## config.mk

```make
export PLATFORM = ihp-sg13g2
export DESIGN_NAME = regfile_2r1w_flat
export DESIGN_NICKNAME = d
export VERILOG_FILES = /design/src/rtl/regfile_2r1w_pkg.sv /design/src/rtl/regfile_2r1w_if.sv /design/src/rtl/regfile_2r1w_rdport.sv /design/src/rtl/regfile_2r1w.sv /design/src/flat_wrapper.sv
export SDC_FILE = /design/constraint.sdc
export NUM_CORES = 2
export LEC_CHECK = 0
export ABC_AREA = 1
export BUFFER_PORTS_ARGS = -buffer_cell sg13g2_buf_2
export CAP_MARGIN = 20
export CELL_PAD_IN_SITES_DETAIL_PLACEMENT = 0
export CELL_PAD_IN_SITES_GLOBAL_PLACEMENT = 1
export CORE_UTILIZATION = 54
export CTS_CLUSTER_DIAMETER = 30
export DETAILED_ROUTE_END_ITERATION = 7
export GPL_ROUTABILITY_DRIVEN = 0
export PLACE_DENSITY_LB_ADDON = 0.05
export SYNTH_ARGS = -nofsm -noshare
export SYNTH_HDL_FRONTEND = slang
export SYNTH_SLANG_ARGS = --single-unit
```

## constraint.sdc

```tcl
create_clock -name clk -period 1.8 [get_ports clk]
set_clock_uncertainty 0.1 [all_clocks]
set_input_delay 0.09 -clock clk [delete_from_list [all_inputs] [get_ports clk]]
set_output_delay 0.09 -clock clk [all_outputs]
set_load 0.02 [all_outputs]
```

## src/rtl/regfile_2r1w_pkg.sv

```systemverilog
// Shared MIPS32 datapath constants for the register file and its read ports.
// Build option: REGFILE_BYPASS_EN enables same-cycle write-to-read forwarding.
package regfile_2r1w_pkg;

  localparam int unsigned REG_NUM_W = 5;
  localparam int unsigned WORD_W    = 32;
  localparam logic [REG_NUM_W-1:0] REG_ZERO = 5'd0;

  typedef logic [REG_NUM_W-1:0] reg_num_t;
  typedef logic [WORD_W-1:0]    word_t;

endpackage

```

## src/rtl/regfile_2r1w_if.sv

```systemverilog
// Register-file access bundle: two read address/data pairs plus the write port.
interface regfile_2r1w_if #(
  parameter int unsigned DATA_W = 32,
  parameter int unsigned ADDR_W = 5
);

  logic [ADDR_W-1:0] rna;
  logic [ADDR_W-1:0] rnb;
  logic [DATA_W-1:0] qa;
  logic [DATA_W-1:0] qb;
  logic [ADDR_W-1:0] wn;
  logic [DATA_W-1:0] d;
  logic              we;

  modport master (
    output rna, rnb, wn, d, we,
    input  qa, qb
  );

  modport slave (
    input  rna, rnb, wn, d, we,
    output qa, qb
  );

endinterface

```

## src/rtl/regfile_2r1w_rdport.sv

```systemverilog
// One combinational read port: $0 reads as zero, optional forwarding of the
// in-flight write when REGFILE_BYPASS_EN is defined.
module regfile_rdport #(
  parameter int unsigned DATA_W = 32,
  parameter int unsigned ADDR_W = 5
) (
  input  logic [ADDR_W-1:0] rn_i,
  input  logic [DATA_W-1:0] regs_i [1:(2**ADDR_W)-1],
  input  logic              byp_we_i,
  input  logic [ADDR_W-1:0] byp_wn_i,
  input  logic [DATA_W-1:0] byp_d_i,
  output logic [DATA_W-1:0] q_o
);

`ifdef REGFILE_BYPASS_EN
  always_comb begin
    q_o = '0;
    if (rn_i != '0) begin
      // Write data wins over stored data so WB results reach ID in one cycle.
      if (byp_we_i && (rn_i == byp_wn_i)) begin
        q_o = byp_d_i;
      end else begin
        q_o = regs_i[rn_i];
      end
    end
  end
`else
  logic unused_byp;
  assign unused_byp = ^{byp_we_i, byp_wn_i, byp_d_i};

  always_comb begin
    q_o = '0;
    if (rn_i != '0) begin
      q_o = regs_i[rn_i];
    end
  end
`endif

endmodule

```

## src/rtl/regfile_2r1w.sv

```systemverilog
// 32 x 32 MIPS32 register file: two asynchronous reads, one rising-edge write,
// $0 hardwired to zero. Build option: REGFILE_BYPASS_EN (write forwarding).
module regfile_2r1w
  import regfile_2r1w_pkg::*;
#(
  parameter int unsigned DATA_W = WORD_W,
  parameter int unsigned ADDR_W = REG_NUM_W
) (
  input logic           clk,
  input logic           clrn,
  regfile_2r1w_if.slave rf
);

  localparam int unsigned DEPTH = 2 ** ADDR_W;

  // No storage for $0: the array starts at entry 1.
  logic [DATA_W-1:0] regs_q [1:DEPTH-1];
  logic [DATA_W-1:0] regs_d [1:DEPTH-1];
  logic              wr_en;

  assign wr_en = rf.we && (rf.wn != '0);

  always_comb begin
    regs_d = regs_q;
    if (wr_en) begin
      regs_d[rf.wn] = rf.d;
    end
  end

  always_ff @(posedge clk or negedge clrn) begin
    if (!clrn) begin
      regs_q <= '{default: '0};
    end else begin
      regs_q <= regs_d;
    end
  end

  // Forwarding is qualified by clrn so reads stay zero throughout reset.
  logic byp_we;
  assign byp_we = rf.we && clrn;

  regfile_rdport #(
    .DATA_W (DATA_W),
    .ADDR_W (ADDR_W)
  ) u_rdport_a (
    .rn_i     (rf.rna),
    .regs_i   (regs_q),
    .byp_we_i (byp_we),
    .byp_wn_i (rf.wn),
    .byp_d_i  (rf.d),
    .q_o      (rf.qa)
  );

  regfile_rdport #(
    .DATA_W (DATA_W),
    .ADDR_W (ADDR_W)
  ) u_rdport_b (
    .rn_i     (rf.rnb),
    .regs_i   (regs_q),
    .byp_we_i (byp_we),
    .byp_wn_i (rf.wn),
    .byp_d_i  (rf.d),
    .q_o      (rf.qb)
  );

endmodule

```

## src/flat_wrapper.sv

```systemverilog
// flat-port wrapper written by rule: the top's interface ports become plain ports
module regfile_2r1w_flat import regfile_2r1w_pkg::*;
#(
  parameter int unsigned DATA_W = WORD_W,
  parameter int unsigned ADDR_W = REG_NUM_W
)
  (clk, clrn, rf_rna, rf_rnb, rf_wn, rf_d, rf_we, rf_qa, rf_qb);
  regfile_2r1w_if #(.DATA_W(DATA_W), .ADDR_W(ADDR_W)) rf_i ();
  input logic clk;
  input logic clrn;
  input wire logic [$bits(rf_i.rna)-1:0] rf_rna;
  input wire logic [$bits(rf_i.rnb)-1:0] rf_rnb;
  input wire logic [$bits(rf_i.wn)-1:0] rf_wn;
  input wire logic [$bits(rf_i.d)-1:0] rf_d;
  input wire logic [$bits(rf_i.we)-1:0] rf_we;
  output wire logic [$bits(rf_i.qa)-1:0] rf_qa;
  output wire logic [$bits(rf_i.qb)-1:0] rf_qb;
  assign rf_i.rna = rf_rna;
  assign rf_i.rnb = rf_rnb;
  assign rf_i.wn = rf_wn;
  assign rf_i.d = rf_d;
  assign rf_i.we = rf_we;
  assign rf_qa = rf_i.qa;
  assign rf_qb = rf_i.qb;
  regfile_2r1w #(.DATA_W(DATA_W), .ADDR_W(ADDR_W)) u_core (.clk(clk), .clrn(clrn), .rf(rf_i));
endmodule
```

Word-level counts from Yosys, hierarchy flattened
Index checks and enable logic that the tools add are counted.
Storage, ports and cells
  word-level logic and storage cells: 54
  register bits after elaboration: 992
Cells by class
  multiplexer cells: 11
  bitwise logic cells: 3
  reduce and logical (&&, ||, !) cells: 5
  magnitude comparators: 4
Operators by type and width (number)
  bitwise mux 992 bit: 1
  binary-select mux 32 bit (select 5 bit): 2
  two-way mux 32 bit: 7
  demux 32 bit (select 5 bit): 1
  greater-or-equal comparator 6 bit (second input constant): 3
  inverter 5 -> 6 bit: 3
  nonzero test 5 bit: 3
  < comparator 6 x 1 -> 1 bit (second input constant): 1
  logical AND 1 bit: 2

Depth between registers and ports, before layout
  depth after elaboration: 6
  mapped depth: 13

By module
A second synthesis with hierarchy kept.
Second synthesis, totals
  cell total of the unflattened synthesis: 9171
  area total of the unflattened synthesis: 124704.8 sq um
By module, submodules not included
  regfile_2r1w: instances 1, sequential area each 48596.9 sq um, area an instance 82442.7 sq um, cells each 4508
  regfile_rdport at u_core.u_rdport_b: instances 1, sequential area each 0.0 sq um, area an instance 22204.2 sq um, cells each 2362
  regfile_rdport at u_core.u_rdport_a: instances 1, sequential area each 0.0 sq um, area an instance 20057.9 sq um, cells each 2301

Least setup slack after synthesis
OpenSTA, ideal clock, no wires.
  path type: in2out
  start point: input rf_rnb[0]
  end point: output rf_qb[12]
  stages: 12
  data arrival time: 0.961 ns
  buffers on the path: 6
  setup slack: 0.649 ns
  required time: 1.610 ns
  cell sequence: buf_8 -> inv_4 -> buf_16 -> nor2_2 -> buf_8 -> buf_16 -> buf_16 -> buf_8 -> a22oi_1 -> a21oi_1 -> nor2_1 -> nor2_1
On the way
  word-level cells in the longest chain between the ends: 5
  elaborated cells on any way between the ends: 6
  those cells by class: mux (4); bitwise (1); reduce/logical (1)
RTL lines
  from (decl): line flat_wrapper.sv:12  | input wire logic [$bits(rf_i.rnb)-1:0] rf_rnb;
  inverter 5 -> 6 bit (implied by the code): line regfile_2r1w_rdport.sv:34  | q_o = regs_i[rn_i];
  binary-select mux 32 bit (select 5 bit): line regfile_2r1w_rdport.sv:34
  two-way mux 32 bit (implied by the code) (2 in series): line regfile_2r1w_rdport.sv:34
  two-way mux 32 bit (*): line regfile_2r1w_rdport.sv:33  | if (rn_i != '0) begin
  to (decl): line flat_wrapper.sv:17  | output wire logic [$bits(rf_i.qb)-1:0] rf_qb;
Every way passes the cells marked *; elsewhere a longest branch is shown, timed or not. The select of a mux whose other input is x is not followed.

Final worst setup path
  start point: input rf_rna[1]
  end point: output rf_qa[12]
On the way
  word-level cells in the longest chain between the ends: 5
  elaborated cells on any way between the ends: 6
  those cells by class: mux (4); bitwise (1); reduce/logical (1)
RTL lines
  from (decl): line flat_wrapper.sv:11  | input wire logic [$bits(rf_i.rna)-1:0] rf_rna;
  inverter 5 -> 6 bit (implied by the code): line regfile_2r1w_rdport.sv:34
  binary-select mux 32 bit (select 5 bit): line regfile_2r1w_rdport.sv:34
  two-way mux 32 bit (implied by the code) (2 in series): line regfile_2r1w_rdport.sv:34
  two-way mux 32 bit (*): line regfile_2r1w_rdport.sv:33
  to (decl): line flat_wrapper.sv:16  | output wire logic [$bits(rf_i.qa)-1:0] rf_qa;
Marks and branches as above.

==> metrics <==
Metal3 wire length approximately 160 mm; n_taps 0; Peak VDD IR about 59 mV; Biggest register u_core.regs_q; Clock Pin Slew Worst Setup and Hold Paths 20 ps; max-fanout violation count 3; vias in the first global route 60000; syn avg cell area 13.7 sq um; Yosys top cell area share 44.0%; Clock Tree Buf Depth 4; crit path max-delay cell type buf_2; Setup-failing EPs final 0; cells after synthesis 8050; max cap viols 0; Largest regs u_core.regs_q (992); clock latency on the worst-skew pair around 430 ps; status finished with violations; WL/cell 36.4 microns; Final Cell Area 138000 sq um; delay-heaviest family, CP buffers and inverters; PortBufs 113; Hold Violations, Final 0; FF+latch count, synth 992; share of cells above drive strength 1 between 10% and 20%; slew margin rel. 80.0%; antenna violations before repair 6; failing checks max-fanout violations; critical path's largest stage delay 210 ps; clock root buffer buf_16; Worst Hold Margin 150 ps; Buf/Inv on CP 6; commonest non-fill, non-tap cell in the layout nand2_1; DR WL Metal4 31.7 mm; number of flip-flops in the largest register between 900 and 1000; Metal4 Use GR 1.95%; core area 203000 sq um; vias 64100; yosys warns 1; GRT Total Usage 18.5%; final worst-path cycle share between 90% and 100%; dominant cells by area after synthesis dfrbpq_1 44%, nand2_1 15%, o21ai_1 9.9%; Critical Path Start Type input pin; Final ANT Viol Nets 0; Pwr Total about 94 mW; die width 488 microns; most frequent cells in the layout 2288 x nand2_1, 1212 x o21ai_1, 974 x buf_1; fin util 67.9%; Ports 114; GRT busiest layer Metal2; Via density 6.65; fillers between 10000 and 15000; initial drt markers 5728; DP Wirelength 266 mm; Initial Util a little over half; CP Max Fanout 8; power density over cell area 678 nW/um^2; Slew @ Worst Pin 502 ps; Leakage ~5200 nW; Netlist cell types 26; area of the die 238000 sq um; global-route wire length before repair 496 mm; CP required 1610 ps; fmax 558 MHz; Worst Setup End Kind primary output; Layout Nets 9454; Metal2 wire length between 150 and 200 mm; area grow syn2layout 24.9%; site row count around 120; Metal3 GRT Util around 31%; Die Y approximately 490 microns; largest net degree at the start of global routing 17; register area share after synthesis between 40% and 50%; crit path time final 1790 ps; CTS tree built; Synth area leader dfrbpq_1; Num CTS Buffers around 390; CTS H-tree depth 6; DP Area ~120000 sq um; Worst Path Arrival between 1500 and 2000 ps; crit-path most repeated cell nor2_1; Post-Syn Area 111000 sq um; CP Class in2out; syn nets 8100; cell chain of the critical path buf_2, inv_2, buf_2, buf_1, nor3_1, nor2_1, nor2_1, nand2_1, nand2_1, nor2_1, nor2_2, buf_8, buf_16; unrepaired setup endpoints after global routing true; DRT Pass-1 Iters 5; DRT Wirelength around 350 mm; GR Layer Usage Metal2 42.1%; DR DRC count 0; GRT overflow 0; clock sinks 992; Hold Crit Class in2reg; Slew Viols, Final 0
## layer usage
layer / vias to the layer above / part of all wire (%)
Metal1: 29900 / -
Metal2: 30600 / 45
Metal3: 3450 / 46
Metal4: 77 / 9.1
Metal5: - / 0.32
## synthesized netlist by cell type
library cell / number
a21oi_1: 687
a21oi_2: 2
a22oi_1: 26
and2_1: 1
buf_1: 101
buf_16: 17
buf_2: 156
buf_4: 284
buf_8: 176
dfrbpq_1: 992
inv_1: 425
inv_2: 6
inv_4: 5
nand2_1: 2353
nand2_2: 89
nand2b_1: 126
nand2b_2: 1
nand3_1: 610
nand3b_1: 8
nand4_1: 2
nor2_1: 598
nor2_2: 8
nor2b_1: 56
nor3_1: 104
nor3_2: 5
o21ai_1: 1212
## per-stage QoR
stage | instances | setup WS, ps | TNS, ps
finish | 9625 | 7.54 | 0
CTS | 9603 | -74.9 | -173
floorplan | 8050 | 649 | 0
global placement | 8961 | -345 | -2720
detailed placement | 8963 | -447 | -3080
global route | 9620 | -127 | -936
## final cells by class
cell class                 count  area (sq um)  area share, %
antenna                        6          32.7         0.0236
clock buffer                 435         19000           13.8
clock inverter               170          1180          0.855
inverter                     436          2530           1.83
multi-input combinational   5888         49100           35.5
sequential                   992         48700           35.2
timing repair buffer        1698         17600           12.8
## worst paths after layout
kind / startpoint / to / slack, ps / cells after the start
setup / recovery: rf_rna[1] / rf_qa[12] / 8 / 13
setup reg to reg: u_core.regs_q[869]$_DFFE_PN0P_ / u_core.regs_q[869]$_DFFE_PN0P_ / 1180 / 2
hold reg to reg: u_core.regs_q[774]$_DFFE_PN0P_ / u_core.regs_q[774]$_DFFE_PN0P_ / 190 / 2
min in group asynchronous: clrn / u_core.regs_q[46]$_DFFE_PN0P_ / 390 / 3
hold / removal: rf_d[1] / u_core.regs_q[353]$_DFFE_PN0P_ / 150 / 4
max in group asynchronous: clrn / u_core.regs_q[588]$_DFFE_PN0P_ / 580 / 6
## power breakdown
| group | internal [mW] | switching [mW] |
|---|---|---|
| Clock | 34.1 | 11.8 |
| Sequential | 35.6 | 2.12 |
| Combinational | 3.99 | 6.06 |
## kinds of logic after synthesis
kind of cell	after synthesis	share of synthesized area [%]
AOI/OAI and AO/OA	1927	15.9
buffers and inverters	1170	12.3
and+or+nand+nor	3961	27.9
DFF	992	44.0
## tightest hold or removal path: stages
cell           delay (ps)
dlygate4sd3_1         370
buf_2                 110
nand2_1                50
o21ai_1                40
## repair_timing
| item | in CTS | in global routing |
|---|---|---|
| setup buffers | 3 | 22 |
| hold buffers | 39 | 0 |
| endpoints found under the hold margin | 382 | 0 |
| gates cloned | 0 | 0 |
| gates resized for setup | 114 | 265 |
| setup endpoints to repair | 38 | 62 |
| pin swaps | 37 | 129 |
Note: power is estimated with default switching activity, not from simulation.
